**config.mk**
```make
export PLATFORM = ihp-sg13g2
export DESIGN_NAME = text_buffer_writer_flat
export DESIGN_NICKNAME = d
export VERILOG_FILES = /design/src/rtl/text_buffer_writer_if.sv /design/src/rtl/text_buffer_writer.sv /design/src/flat_wrapper.sv
export SDC_FILE = /design/constraint.sdc
export NUM_CORES = 1
export LEC_CHECK = 0
export ABC_AREA = 1
export BUFFER_PORTS_ARGS = -buffer_cell sg13g2_buf_2
export CORE_ASPECT_RATIO = 0.6
export CORE_UTILIZATION = 43
export DETAILED_ROUTE_END_ITERATION = 8
export GPL_ROUTABILITY_DRIVEN = 0
export GPL_TIMING_DRIVEN = 0
export HOLD_SLACK_MARGIN = 0.05
export PLACE_DENSITY = 0.67
export SETUP_SLACK_MARGIN = 0.3
export SYNTH_ARGS = -nofsm -noshare
export SYNTH_HDL_FRONTEND = slang
export SYNTH_SLANG_ARGS = --single-unit
```
**constraint.sdc**
```tcl
create_clock -name clk -period 1.1 [get_ports clk]
set_input_delay 0.055 -clock clk [delete_from_list [all_inputs] [get_ports clk]]
set_output_delay 0.055 -clock clk [all_outputs]
set_load 0.01 [all_outputs]
```
**src/rtl/text_buffer_writer_if.sv**
```systemverilog
// Upstream character handshake plus character-RAM write port of the text buffer writer.
interface text_buffer_writer_if;
  logic       in_valid;
  logic [6:0] in_ascii;
  logic       in_ready;
  logic       wr_en;
  logic [6:0] wr_addr;
  logic [6:0] wr_data;

  modport master (
    output in_valid, in_ascii,
    input  in_ready, wr_en, wr_addr, wr_data
  );

  modport slave (
    input  in_valid, in_ascii,
    output in_ready, wr_en, wr_addr, wr_data
  );
endinterface

```
**src/rtl/text_buffer_writer.sv**
```systemverilog
// Turns a stream of ASCII codes into writes to a 32x4 character RAM, with cursor
// control codes (CR, LF, BS) and a full-screen clear sweep on form feed.
module text_buffer_writer #(
  parameter logic [6:0] BLANK_CHAR = 7'h20
) (
  input  logic                 clk,
  input  logic                 reset_n,
  text_buffer_writer_if.slave  bus,
  output logic [4:0]           cursor_col,
  output logic [1:0]           cursor_row,
  output logic                 busy
);
  typedef enum logic {IDLE, CLEAR} state_t;

  state_t     state_q, state_d;
  logic [4:0] col_q, col_d;
  logic [1:0] row_q, row_d;
  logic [6:0] sweep_q, sweep_d;
  logic       wr_en_q, wr_en_d;
  logic [6:0] wr_addr_q, wr_addr_d;
  logic [6:0] wr_data_q, wr_data_d;
  logic       printable;

  // Gated by reset_n so the upstream sees not-ready while reset is held.
  assign bus.in_ready = reset_n & (state_q == IDLE);
  assign bus.wr_en    = wr_en_q;
  assign bus.wr_addr  = wr_addr_q;
  assign bus.wr_data  = wr_data_q;
  assign cursor_col   = col_q;
  assign cursor_row   = row_q;
  assign busy         = (state_q == CLEAR);
  assign printable    = (bus.in_ascii >= 7'h20) && (bus.in_ascii != 7'h7F);

  always_comb begin
    state_d   = state_q;
    col_d     = col_q;
    row_d     = row_q;
    sweep_d   = sweep_q;
    wr_en_d   = 1'b0;
    wr_addr_d = wr_addr_q;
    wr_data_d = wr_data_q;
    case (state_q)
      IDLE: begin
        if (bus.in_valid) begin
          if (printable) begin
            wr_en_d   = 1'b1;
            wr_addr_d = {row_q, col_q};
            wr_data_d = bus.in_ascii;
            col_d     = col_q + 5'd1;
            if (col_q == 5'd31) begin
              row_d = row_q + 2'd1;
            end
          end else begin
            case (bus.in_ascii)
              7'h0D: col_d = 5'd0;
              7'h0A: row_d = row_q + 2'd1;
              7'h08: begin
                if (col_q != 5'd0) begin
                  col_d     = col_q - 5'd1;
                  wr_en_d   = 1'b1;
                  wr_addr_d = {row_q, col_q - 5'd1};
                  wr_data_d = BLANK_CHAR;
                end else if (row_q != 2'd0) begin
                  row_d     = row_q - 2'd1;
                  col_d     = 5'd31;
                  wr_en_d   = 1'b1;
                  wr_addr_d = {row_q - 2'd1, 5'd31};
                  wr_data_d = BLANK_CHAR;
                end
              end
              // The sweep's first write (address 0) issues on the FF accept edge.
              7'h0C: begin
                state_d   = CLEAR;
                sweep_d   = 7'd0;
                wr_en_d   = 1'b1;
                wr_addr_d = 7'd0;
                wr_data_d = BLANK_CHAR;
              end
              default: ;
            endcase
          end
        end
      end
      CLEAR: begin
        // sweep_q holds the address currently on the bus; issue the next one.
        sweep_d   = sweep_q + 7'd1;
        wr_en_d   = 1'b1;
        wr_addr_d = sweep_q + 7'd1;
        wr_data_d = BLANK_CHAR;
        if (sweep_q == 7'd126) begin
          state_d = IDLE;
          col_d   = 5'd0;
          row_d   = 2'd0;
        end
      end
      default: state_d = IDLE;
    endcase
  end

  always_ff @(posedge clk or negedge reset_n) begin
    if (!reset_n) begin
      state_q   <= IDLE;
      col_q     <= 5'd0;
      row_q     <= 2'd0;
      sweep_q   <= 7'd0;
      wr_en_q   <= 1'b0;
      wr_addr_q <= 7'd0;
      wr_data_q <= 7'd0;
    end else begin
      state_q   <= state_d;
      col_q     <= col_d;
      row_q     <= row_d;
      sweep_q   <= sweep_d;
      wr_en_q   <= wr_en_d;
      wr_addr_q <= wr_addr_d;
      wr_data_q <= wr_data_d;
    end
  end
endmodule

```
**src/flat_wrapper.sv**
```systemverilog
// flat-port wrapper written by rule: the top's interface ports become plain ports
module text_buffer_writer_flat 
#(
  parameter logic [6:0] BLANK_CHAR = 7'h20
)
  (clk, reset_n, cursor_col, cursor_row, busy, bus_in_valid, bus_in_ascii, bus_in_ready, bus_wr_en, bus_wr_addr, bus_wr_data);
  text_buffer_writer_if bus_i ();
  input  logic clk;
  input  logic reset_n;
  output logic [4:0] cursor_col;
  output logic [1:0] cursor_row;
  output logic busy;
  input wire logic [$bits(bus_i.in_valid)-1:0] bus_in_valid;
  input wire logic [$bits(bus_i.in_ascii)-1:0] bus_in_ascii;
  output wire logic [$bits(bus_i.in_ready)-1:0] bus_in_ready;
  output wire logic [$bits(bus_i.wr_en)-1:0] bus_wr_en;
  output wire logic [$bits(bus_i.wr_addr)-1:0] bus_wr_addr;
  output wire logic [$bits(bus_i.wr_data)-1:0] bus_wr_data;
  assign bus_i.in_valid = bus_in_valid;
  assign bus_i.in_ascii = bus_in_ascii;
  assign bus_in_ready = bus_i.in_ready;
  assign bus_wr_en = bus_i.wr_en;
  assign bus_wr_addr = bus_i.wr_addr;
  assign bus_wr_data = bus_i.wr_data;
  text_buffer_writer #(.BLANK_CHAR(BLANK_CHAR)) u_core (.clk(clk), .reset_n(reset_n), .bus(bus_i), .cursor_col(cursor_col), .cursor_row(cursor_row), .busy(busy));
endmodule
```
# == After elaboration in Yosys (flattened, before gate mapping) ==
# Index checks and enable logic that the tools add are counted.
# totals
output_inout_bits,24
regBits,30
input_bits,10
wordCells,82
# classes
n_mux,42
n_reduce_logical,7
addsub,5
n_bitwise,2
n_eq_ne,18
magnitude_cmp,1
# op_table
op,count
two-way mux 7 bit,11
one-hot mux 7 bit (2 select lines),5
"== test 7 x 4 -> 1 bit, second input constant",4
two-way mux 5 bit,5
"!= test 4 x 3 -> 1 bit, second input constant",5
one-hot mux 5 bit (2 select lines),2
two-way mux 2 bit,6
two-way mux 1 bit,8
"!= test 2 bit, second input constant",4
one-hot mux 2 bit (2 select lines),2
"adder 7 x 1 -> 7 bit, second input constant",1
"== test 7 bit, second input constant",1
"greater-or-equal comparator 7 x 6 -> 1 bit, second input constant",1
"!= test 7 bit, second input constant",1
one-hot mux 1 bit (2 select lines),3
AND reduction 3 bit,2
AND reduction 6 bit,1
"adder 5 x 1 -> 5 bit, second input constant",1
"== test 5 bit, second input constant",1
"!= test 5 x 4 -> 1 bit, second input constant",1
nonzero test 5 bit,1
"subtractor 5 x 1 -> 5 bit, second input constant",1
AND reduction 4 bit,1
"!= test 3 bit, second input constant",1
6 further kinds,6

# == Longest topological paths before layout ==
# Gate-level depths: netlist of the first run.
# logic_depth
word_depth,7
ltp_mapped,10
depth_no_buf,10

# == Worst setup path after synthesis of the first run ==
# OpenSTA, ideal clock, no wires.
# synth_timing
path_kind,register to register
from,register u_core.col_q[0] (netlist: u_core.cursor_col[0])
to,register u_core.col_q[1] (netlist: u_core.cursor_col[1])
setup_slack_ns,-0.004
arrival_ns,0.985
setup_ns,0.119
stages_incl_launch_ff,8
required_ns,0.981
n_path_buf,0
period_less_slack_ns,1.104
path_cell_list,dfrbpq_1 nor2_2 nand3_1 nor3_2 a21oi_2 o21ai_1 nand2_1 nand2_1
# synth_between
elab_chain_len,6
elab_cells_between_ends,10
cone_classes,add/sub (2); eq/ne (1); mux (5); reduce/logical (2)
# synth_rtl
element,line,rtl
start: declaration,text_buffer_writer.sv:16,"logic [4:0] col_q, col_d;"
start signal: assignment,text_buffer_writer.sv:111,col_q <= col_d;
subtractor 5 x 1 -> 5 bit or nonzero test 5 bit (tied branches),"text_buffer_writer.sv:59, text_buffer_writer.sv:58",
two-way mux 5 bit,text_buffer_writer.sv:58,if (col_q != 5'd0) begin
one-hot mux 5 bit (2 select lines),text_buffer_writer.sv:54,case (bus.in_ascii)
two-way mux 5 bit,text_buffer_writer.sv:45,if (printable) begin
two-way mux 5 bit,text_buffer_writer.sv:44,if (bus.in_valid) begin
one-hot mux 5 bit (2 select lines),text_buffer_writer.sv:42,case (state_q)
# Parallel ways exist; a longest one is shown, timed or not. The select of a mux whose other input is x is not followed.
# A chain may end at the register's enable or synchronous reset.

# == Final worst setup path of the first run ==
# layout_timing
from,register u_core.state_q (netlist: u_core.busy)
to,register u_core.wr_addr_q[6] (netlist: u_core.bus.wr_addr[6])
# layout_between
elab_chain_len,3
elab_cells_between_ends,6
cone_classes,eq/ne (3); mux (1); bitwise (1); reduce/logical (1)
# layout_rtl
element,line,rtl
start: declaration,text_buffer_writer.sv:15,"state_t state_q, state_d;"
start signal: assignment,text_buffer_writer.sv:110,state_q <= state_d;
NOT 1 bit,--,
"!= test 5 x 4 -> 1 bit (no source line), or another cell as far along",--,
AND reduction 3 bit (no source line),--,
end signal: assignment,text_buffer_writer.sv:115,wr_addr_q <= wr_addr_d;
end: declaration,text_buffer_writer.sv:20,"logic [6:0] wr_addr_q, wr_addr_d;"
# Parallel ways exist; a longest one is shown, timed or not.

==> reports/results.ini, run 1 <==
[status]
status=finished with violations
violations=setup timing

[sta]
layout_setup_ws_ns=-0.189
setup_viol=26
hold_ws_ns=0.0563
fmax_mhz=776
finalSetupTns_ns=-2.76
fin_crit_sh_pct=117
report.final.slew_viol_count=0
drv_fanout=0
hold_violations=0
tightest_slew_ns=0.252
max_slew_margin_pct=90.0
skew_ns=0.00964
min_period_ns=1.29
rsz0062_at_grt=yes

[cts]
cts_buffers=9
cts_root_buf=buf_4
cts_max_path_buffers=2
clkTransAtPathRegs_ns=0.04
clk_latency_ns=0.23
clock-sinks=30
cts_htree_levels=3
cts_tree=done

[power_and_ir_drop]
switching_share_pct=27.8
pwr-share-comb_pct=29.4
worst_ir_drop_vdd_uv=9890
pwr_density_cell_nw_per_um2=773
p_leak_nw=189
power_switching_mw=1.01
intPower_mw=2.62
clkPwrFrac_pct=17.6
pwr-share-seq_pct=53.0

[global_routing]
grt_first_pass_wirelength_um=12300
grt_pass1_vias=2095
gr-total-overflow=0
grt_start_max_net_pins=9
antenna_found_initial=0
gr-usage-all-layers_pct=7.19

[die]
tapCellCount=0
core_sq_um=7280
die-area_sq_um=15400
ios=34
rows=17
initial_core_util_pct=45.8
die_y_um=103
die-width_um=149

[placed_design]
port_buffers=33
place_hpwl_um=5450
dpl.cell_count=298

[detailed_routing]
wirelength_um=7870
num_vias=1968
post-route-drc-count=0
antenna_left=0
drt-pass1-iter-count=4
wl_per_cell_um=21.9
drt_iter0_markers=84
viasPerCell=5.48

[setup_path]
cp-start-kind=flip-flop
crit_path_frequent_cell=buf_1
max_stage_delay_ns=0.19
cp_max_fo=4
slowest_stage=dfrbpq_2
reg2regPathDepth=14
critPathTopFamily=buffers and inverters
end_kind=flip-flop
worstReg2RegStart=u_core.busy
crit_buf_inv=9
rrSetupSlack_ns=-0.19
crit_required_ns=1.21
criticalPathCategory=reg2reg
worstPathCellList=buf_8, buf_16, inv_8, buf_16, buf_16, nor2b_2, nand3_1, buf_1, buf_1, buf_1, buf_1, nand3_1, nor2b_1, nor2b_1
cp.arrival_ns=1.40
rr_endpoint=u_core.bus.wr_addr[6]

[layout]
fin_nets=365
post-route-util_pct=64.6
final_common_cell=nand2_1
layout-drive-gt1-share_pct=34.8
antennaDiodeCount=0
fillers=409
stdcell_count=359
area_growth_pct=40.9
seq_area_sq_um=1480
multi_input_area_sq_um=1750
final_cell_mix=nand2_1, buf_2, nand2_2, buf_1, dfrbpq_1

[job]
maxCapViolations=0

[yosys]
synth.area.mux_share_pct=0
synth-compound-area-share_pct=8.15
synth_simple_gate_area_share_pct=38.2
synth-warning-count=1
syn_area_sq_um=3340
syn_inst=255
synth_comb_area_leader=simple AND/OR/NAND/NOR gates
ys_ff_latch=30
ys_seq_area_share_pct=44.0
synth-xor-area-share_pct=1.74
syn_avg_cell_area_sq_um=13.1
synthDistinctLibCells=22
synthFlopType=dfrbpq_1
syn_nets=265

[worst_hold_path]
min_from=bus_in_ascii[0]
hp-class=in2reg
hold_path_depth=3
min_to=u_core.bus.wr_data[0]

cell type report:
class | instances | area share [%]
buffer | 5 | 2.66
clock buffer | 13 | 3.40
clock inverter | 2 | 0.231
inverter | 28 | 4.01
multi-input combinational | 192 | 37.3
sequential | 30 | 31.4
timing repair buffer | 89 | 20.9
state kept, by name (all words and copies together), names as in the netlist:
name / cells
u_core.bus.wr_data: 7
u_core.sweep_q: 7
u_core.bus.wr_addr: 7
u_core.cursor_col: 5
u_core.bus.wr_en: 1
u_core.busy: 1
u_core.cursor_row: 2
repair_timing:
action | 4_1_cts | 5_1_grt
gates cloned | 0 | 0
hold buffers | 4 | 0
endpoints found under the setup margin | 31 | 31
setup buffers | 31 | 11
pin swaps | 14 | 17
gates resized for setup | 41 | 21
hold endpoints to repair | 4 | 0
worst max-delay path by stage:
stage,from,to,slack (ns),depth (start not counted)
3_5_place_dp,u_core.busy,u_core.bus.wr_data[0],-0.73,12
6_report,u_core.busy,u_core.bus.wr_addr[6],-0.19,14
3_3_place_gp,u_core.cursor_col[0],u_core.cursor_col[1],-0.15,8
2_1_floorplan,u_core.cursor_col[0],u_core.cursor_col[1],0.004,7
5_1_grt,u_core.busy,u_core.bus.wr_addr[6],-0.24,14
4_1_cts,u_core.busy,u_core.bus.wr_addr[6],-0.12,14
kinds of logic after synthesis:
logic type                after synthesis
xor gates and xnor gates                4
buffers and inverters                  33
DFF                                    30
and+or+nand+nor                       159
AOI/OAI and AO/OA                      29
worst min-delay path, delay by kind of cell:
kind	cells	cell delay, ns
buffers and inverters	1	0.08
AO/OA/AOI/OAI	1	0.06
AND/OR/NAND/NOR	1	0.05
stage by stage:
step	instance area (sq um)	total power, mW	setup slack [ns]
2_1_floorplan	3440	2.49	0.00434
3_3_place_gp	3740	2.78	-0.149
3_5_place_dp	3810	2.81	-0.726
4_1_cts	4520	3.57	-0.118
5_1_grt	4700	3.84	-0.244
6_report	4700	3.64	-0.189
Yosys cell counts (5+ instances only):
cell type / count / share of area, %
dfrbpq_1: 30 / 44
inv_1: 25 / 4.1
nand2_1: 98 / 21
nand3_1: 21 / 5.7
o21ai_1: 20 / 5.4
nor3_1: 6 / 1.6
nor2_1: 13 / 2.8
nand2b_1: 5 / 1.4
a21oi_1: 6 / 1.6
nor2b_1: 5 / 1.4
metal layers:
layer / up-vias / GRT usage [%] / wire length (um)
Metal3: 49 / 13.3 / 3860
Metal2: 883 / 15.7 / 3840
Metal5: - / 0 / 0
Metal1: 1036 / - / -
Metal4: 0 / 0 / 169
power groups by stage:
stage               registers [mW]  logic, mW  clock network [mW]
floorplan                     1.96      0.526                   0
global placement              1.94      0.839                   0
detailed placement            1.95      0.863                   0
CTS                           1.92       1.01               0.644
global route                  1.95       1.19               0.693
finish                        1.93       1.07               0.639
Note: power is estimated with default switching activity, not from simulation.
==> inputs of run 2 (changes only) <==
- CORE_UTILIZATION: 43 -> 31
- CTS_BUF_LIST: unset -> sg13g2_buf_4
- PLACE_DENSITY: 0.67 -> unset
==> run 2 against run 1 <==
  * The run still ends with setup timing unresolved
  * Clock skew hardly changed
  * Non-clock buffer count down 4
  * Critical endpoint unchanged
  * Fmax grew 3.3%
  * Count of clock-buffer cells in the layout is 4 lower
  * Utilization fell by 18 points
  * Largest cell class unchanged
  * Wire length rose by 4.3%
  * Global-route usage shrank 1.4 points
==> reports/results.ini, run 2 (synthesized netlist as in run 1, its figures left out) <==
[detailed_routing]
num_vias=1898  ; -3.6%
antenna_left=0  ; unchanged
wl_per_cell_um=23.1  ; +5.4%
drt-pass1-iter-count=4  ; unchanged
wl_metal2_um=3810  ; -0.81%
routed.top_layer=Metal4
drt_iter0_markers=117  ; +39%
post-route-drc-count=0  ; unchanged
viasPerCell=5.35  ; -2.5%
wirelength_um=8210  ; +4.3%
wl_metal4_um=167  ; -1.2%
wl_metal3_um=4230  ; +9.5%

[setup_path]
criticalPathCategory=reg2reg
critPathLaunch=u_core.busy
cp-start-kind=flip-flop
crit_required_ns=1.21  ; about the same
cp.arrival_ns=1.36  ; -0.04 ns
worstReg2RegStart=u_core.busy
worstPathCellList=buf_8, buf_16, inv_8, buf_16, buf_16, nor2b_2, nand3_1, buf_1, buf_1, buf_1, buf_2, nand3_1, nor2b_1, nor2b_1
max_stage_delay_ns=0.19  ; about the same
slowest_stage=dfrbpq_2
end_kind=flip-flop
cp_max_fo=4  ; unchanged

[cts]
cts_buffers=9  ; unchanged
cts_max_path_buffers=2  ; unchanged
clock-sinks=30  ; unchanged
cts_tree=done
clk_latency_ns=0.23  ; about the same
cts_htree_levels=3  ; unchanged
cts_root_buf=buf_4
clkTransAtPathRegs_ns=0.04  ; about the same

[sta]
rsz0062_at_grt=yes
fmax_mhz=801  ; +3.3%
hold_violations=0  ; unchanged
layout_setup_ws_ns=-0.148  ; +0.0409 ns
report.final.slew_viol_count=0  ; unchanged
skew_ns=0.00986  ; +0.000216 ns
setup_viol=23  ; -12%
fin_crit_sh_pct=113  ; -3.7 points
drv_fanout=0  ; unchanged
min_period_ns=1.25  ; -0.0409 ns
hold_ws_ns=0.0779  ; +0.0216 ns
tightest_slew_ns=0.242  ; -0.00909 ns
max_slew_margin_pct=90.3  ; +0.36 points

[die]
die-width_um=169  ; +14%
ios=34  ; unchanged
tapCellCount=0  ; unchanged
initial_core_util_pct=33.1  ; -13 points
die_y_um=115  ; +12%
die-area_sq_um=19500  ; +27%
rows=20  ; +3
core_sq_um=10100  ; +39%

[placed_design]
port_buffers=33  ; unchanged
place_hpwl_um=5750  ; +5.5%
placed_area_sq_um=3810  ; unchanged

[power_and_ir_drop]
clkPwrFrac_pct=16.9  ; -0.7 points
pwr-share-comb_pct=28.8  ; -0.6 points
worst_ir_drop_vdd_uv=15800  ; +59%
p_leak_nw=365  ; +93%
pwr-share-seq_pct=54.3  ; +1.3 points
power_switching_uw=989  ; -2.3%
intPower_mw=2.59  ; -1.2%
switching_share_pct=27.6  ; -0.23 points
pwr_density_cell_nw_per_um2=766  ; -0.90%

[layout]
final_common_cell=nand2_1
seq_area_sq_um=1480  ; +0.12%
final_cell_mix=nand2_1, buf_2, nand2_2
fin_nets=361  ; -1.1%
area_growth_pct=40.1
multi_input_area_sq_um=1720  ; -1.8%
layout-drive-gt1-share_pct=33.2  ; -1.6 points
fillers=644  ; +57%
antennaDiodeCount=0  ; unchanged
final_area_sq_um=4680  ; -0.58%

[job]
maxCapViolations=0  ; unchanged

[global_routing]
gr-total-overflow=0  ; unchanged
grt_pass1_vias=1991  ; -5.0%
gr-usage-all-layers_pct=5.83  ; -1.4 points
grt_start_max_net_pins=9  ; unchanged
grt_first_pass_wirelength_um=12500  ; +2.1%
antenna_found_initial=0  ; unchanged

[worst_hold_path]
min_from=bus_in_ascii[5]
hp-class=in2reg

[status]
status=finished with violations
violations=setup timing

run 2: changes by cell type in the layout (fill, tap and decap cells not counted), moves of 2 or more:
cell           delta
inv_1             +4
nand2_1           +8
nand2_2           -8
buf_8             +3
buf_1            -10
dlygate4sd3_1     +2
buf_4             -3
run 2: per-layer routing:
metal	global-route usage, %	up-vias
Metal5	0	-
Metal4	0	0
Metal3	11.2	27
Metal2	12.2	847
Metal1	-	1024
run 2: cell type report:
cell class	instances	share of cell area (%)
timing repair buffer	85	21.1
clock inverter	6	0.698
multi-input combinational	192	36.9
buffer	5	2.99
clock buffer	9	2.79
inverter	28	3.88
sequential	30	31.7
run 2: timing repair:
action                                  in CTS  in global routing
hold endpoints to repair                     6                  0
endpoints found under the setup margin      31                 31
gates resized for setup                     33                 22
cloned                                       0                  0
hold buffers                                 6                  0
setup buffers                               25                 11
pin swaps                                   10                  4
run 2: worst max-delay path: cells and delay by family (launching register included):
family	cells	cell delay [ns]
buffers and inverters	9	0.60
DFF	1	0.19
and+or+nand+nor	5	0.35
run 2: worst paths after layout:
kind                       slack, ns               endpoint  depth (start not counted)
min in group asynchronous       0.17      u_core.sweep_q[4]                          2
max in group asynchronous       0.38  u_core.bus.wr_data[3]                          4
hold / removal                  0.08  u_core.bus.wr_data[5]                          3
hold reg to reg                 0.29  u_core.bus.wr_addr[0]                          2
setup / recovery               -0.15  u_core.bus.wr_addr[6]                         14
setup reg to reg               -0.15  u_core.bus.wr_addr[6]                         14
run 2: power by group through the flow:
stage          combinational, mW  clock [mW]  sequential [mW]
2_1_floorplan              0.526           0             1.96
3_3_place_gp               0.850           0             1.95
3_5_place_dp               0.864           0             1.96
4_1_cts                    0.947       0.621             1.95
5_1_grt                     1.14       0.677             1.97
6_report                    1.03       0.606             1.94
run 2: through the flow:
stage	util (%)	power [mW]	setup slack, ns	instances	setup TNS, ns
floorplan	-	2.49	0.00434	255	0
global placement	37.0	2.80	-0.154	288	-2.37
detailed placement	37.8	2.82	-0.665	298	-13.32
CTS	44.7	3.51	-0.0824	344	-1.09
global route	46.3	3.79	-0.202	355	-3.26
finish	46.3	3.58	-0.148	355	-1.60
==> inputs of run 3 (changes only) <==
- ABC_AREA: 1 -> unset
==> run 3 against run 2 <==
  * The flow still finishes with violations (setup timing)
  * Combinational power decreased by 85%
  * Register-to-register slack worse by 0.15 ns
  * Non-clock buffer count increased by 23
  * Critical endpoint is now u_core.cursor_col[2]
  * Largest power group unchanged
  * Critical path type unchanged
  * Design area is 11% higher
==> reports/results.ini, run 3 <==
[die]
die_y_um=117  ; +1.6%
initial_core_util_pct=32.2  ; -0.88 points
die-area_sq_um=20200  ; +3.6%
ios=34  ; unchanged
core_sq_um=10900  ; +7.6%
rows=21  ; +5.0%
die-width_um=172  ; +1.9%
tapCellCount=0  ; unchanged

[setup_path]
cp.arrival_ns=1.51  ; +0.15 ns
cp-start-kind=flip-flop
end_kind=flip-flop
criticalPathCategory=reg2reg
slowest_stage=dfrbpq_2
crit_path_frequent_cell=buf_1
crit_required_ns=1.22  ; about the same
cp_max_fo=2  ; -2
max_stage_delay_ns=0.19  ; about the same
rrSetupSlack_ns=-0.30  ; -0.15 ns
worstPathCellList=or3_1, buf_8, nor4_2, buf_1, buf_2, buf_2, buf_1, buf_1, buf_1, nor4_1, mux4_1, a21o_1

[cts]
cts_tree=done
clock-sinks=30  ; unchanged
cts_max_path_buffers=2  ; unchanged
cts_htree_levels=3  ; unchanged
clkTransAtPathRegs_ns=0.04  ; about the same
clk_latency_ns=0.24  ; about the same
cts_buffers=9  ; unchanged
cts_root_buf=buf_4

[sta]
min_period_ns=1.40  ; +0.149 ns
max_slew_margin_pct=90.8  ; +0.50 points
drv_fanout=0  ; unchanged
report.final.slew_viol_count=0  ; unchanged
layout_setup_ws_ns=-0.298  ; -0.149 ns
hold_violations=0  ; unchanged
fin_crit_sh_pct=127  ; +14 points
setup_viol=22  ; -4.3%
skew_ns=0.0112  ; +0.00130 ns
fmax_mhz=715  ; -11%
tightest_slew_ns=0.230  ; -0.0125 ns
rsz0062_at_grt=yes

[layout]
layout-drive-gt1-share_pct=36.0  ; +2.8 points
area_growth_pct=48.6
fin_nets=341  ; -5.5%
final_common_cell=buf_2
stdcell_count=336  ; -5.4%
final_area_sq_um=5190  ; +11%
final_cell_mix=buf_2, buf_1, inv_1
fillers=636  ; -1.2%
antennaDiodeCount=0  ; unchanged

[power_and_ir_drop]
clkPwrFrac_pct=28.7  ; +12 points
power_switching_uw=404  ; -59%
pwr-share-seq_pct=64.2  ; +9.9 points
intPower_mw=1.83  ; -30%
finalPower_mw=2.23  ; -38%
p_leak_nw=398  ; +9.0%
pwr_density_cell_nw_per_um2=430  ; -44%
worst_ir_drop_vdd_uv=3690  ; -77%
pwr-share-comb_pct=7.1  ; -22 points
switching_share_pct=18.1  ; -9.5 points

[placed_design]
pre_cts_ws_ns=-0.825  ; -0.159 ns
dpl.cell_count=269  ; -9.7%
place_hpwl_um=6320  ; +9.9%
port_buffers=32  ; -3.0%
placed_area_sq_um=3970  ; +4.2%

[yosys]
yosys.area.top_type=dfrbpq_1
syn_inst=222  ; -13%
synth.top_cell.area_share_pct=42.0  ; -2.0 points
synth_commonest_cells=dfrbpq_1, inv_1, nor2_1, o21ai_1, a22oi_1
yosysMostFrequentCell=dfrbpq_1
ys_seq_area_share_pct=42.0  ; -2.0 points
synthTopCellsByArea=dfrbpq_1, a22oi_1, o21ai_1
synth-warning-count=1  ; unchanged
syn_area_sq_um=3500  ; +4.8%
ys_ff_latch=30  ; unchanged
synthDistinctLibCells=35  ; +59%
synthFlopType=dfrbpq_1
syn_avg_cell_area_sq_um=15.7  ; +20%
syn_nets=232  ; -12%

[detailed_routing]
wl_metal4_um=342  ; +100%
wl_metal3_um=4410  ; +4.4%
wirelength_um=9450  ; +15%
antenna_left=0  ; unchanged
drt_iter0_markers=125  ; +6.8%
viasPerCell=6.01  ; +12%
drt-pass1-iter-count=4  ; unchanged
wl_per_cell_um=28.1  ; +22%
num_vias=2019  ; +6.4%
post-route-drc-count=0  ; unchanged
wl_metal2_um=4670  ; +23%

[global_routing]
antenna_found_initial=0  ; unchanged
grt_first_pass_wirelength_um=14200  ; +13%
grt_pass1_vias=2072  ; +4.1%
grt_start_max_net_pins=9  ; unchanged
gr-usage-all-layers_pct=6.40  ; +0.57 points
gr-total-overflow=0  ; unchanged

[status]
status=finished with violations
violations=setup timing

[job]
maxCapViolations=0  ; unchanged

[worst_hold_path]
hp-class=in2reg

[run 3: cell types whose count changed after synthesis, sizes merged, moves of 4 or more]
| cell | change |
|---|---|
| nand2 | -88 |
| a22oi | +12 |
| buf | +10 |
| nand3 | -10 |
| inv | -9 |
| a21oi | +7 |
| nor4 | +7 |
| a21o | +5 |
| mux2 | +5 |
| xor2 | +5 |
| nor2 | +4 |
| o21ai | -4 |
[run 3: power groups by stage]
stage / sequential, mW / clock, mW / combinational [mW]
6_report: 1.43 / 0.640 / 0.159
4_1_cts: 1.43 / 0.651 / 0.147
5_1_grt: 1.43 / 0.711 / 0.171
3_3_place_gp: 1.45 / 0 / 0.102
2_1_floorplan: 1.45 / 0 / 0.0560
3_5_place_dp: 1.45 / 0 / 0.113
[run 3: cells by family after synthesis]
logic type | Yosys count | share of synthesized area, %
and+or+nand+nor | 89 | 24.2
AOI/OAI and AO/OA | 52 | 15.3
buffers and inverters | 34 | 10.1
DFF | 30 | 42.0
xor gates and xnor gates | 11 | 4.57
muxes | 6 | 3.69
[run 3: cell type report]
type	count	area, sq um	area share [%]
Buffer	15	334	6.43
Sequential cell	30	1490	28.7
Inverter	19	105	2.03
Clock buffer	9	131	2.51
Multi-Input combinational cell	158	1780	34.3
Clock inverter	7	38.1	0.733
Timing Repair Buffer	98	1310	25.3
[run 3: final timing paths]
check,startpoint,depth (start not counted),to
max in group asynchronous,reset_n,4,u_core.bus.wr_data[1]
worst max-delay path,u_core.cursor_col[0],12,u_core.cursor_col[2]
min in group asynchronous,reset_n,2,u_core.sweep_q[5]
worst min register to register,u_core.bus.wr_data[6],2,u_core.bus.wr_data[6]
worst max register to register,u_core.cursor_col[0],12,u_core.cursor_col[2]
worst min-delay path,bus_in_valid,4,u_core.cursor_row[0]
[run 3: routing by layer]
metal | global-route usage (%) | vias to the layer above | share of wire (%)
Metal1 | - | 1020 | -
Metal2 | 14.7 | 936 | 49
Metal3 | 11.2 | 61 | 47
Metal4 | 0.0888 | 2 | 3.6
Metal5 | 0 | - | 0.24
[run 3: through the flow]
| stage | util, % | hold slack, ns | setup TNS [ns] |
|---|---|---|---|
| final | 47.8 | 0.133 | -4.44 |
| after global routing | 47.8 | 0.108 | -6.03 |
| after CTS | 46.3 | 0.0689 | -3.55 |
| after detailed placement | 36.5 | 0.252 | -12.01 |
| after global placement | 35.5 | 0.245 | -4.60 |
| after floorplan | - | 0.152 | -0.557 |
[run 3: worst max-delay path, delay by kind of cell, from the launching register on]
family,cells,cell delay (ns)
compound gates,1,0.11
buf+inv,7,0.50
mux,1,0.19
flops,1,0.19
simple gates,3,0.29
[run 3: what timing repair did]
item                       in CTS  in global routing
hold buffers                    6                  1
setup endpoints to repair      31                 32
setup buffers                  38                  6
hold endpoints to repair        6                  1
gates cloned                    0                  0
pin swaps                      19                  7
gates resized for setup        70                 16
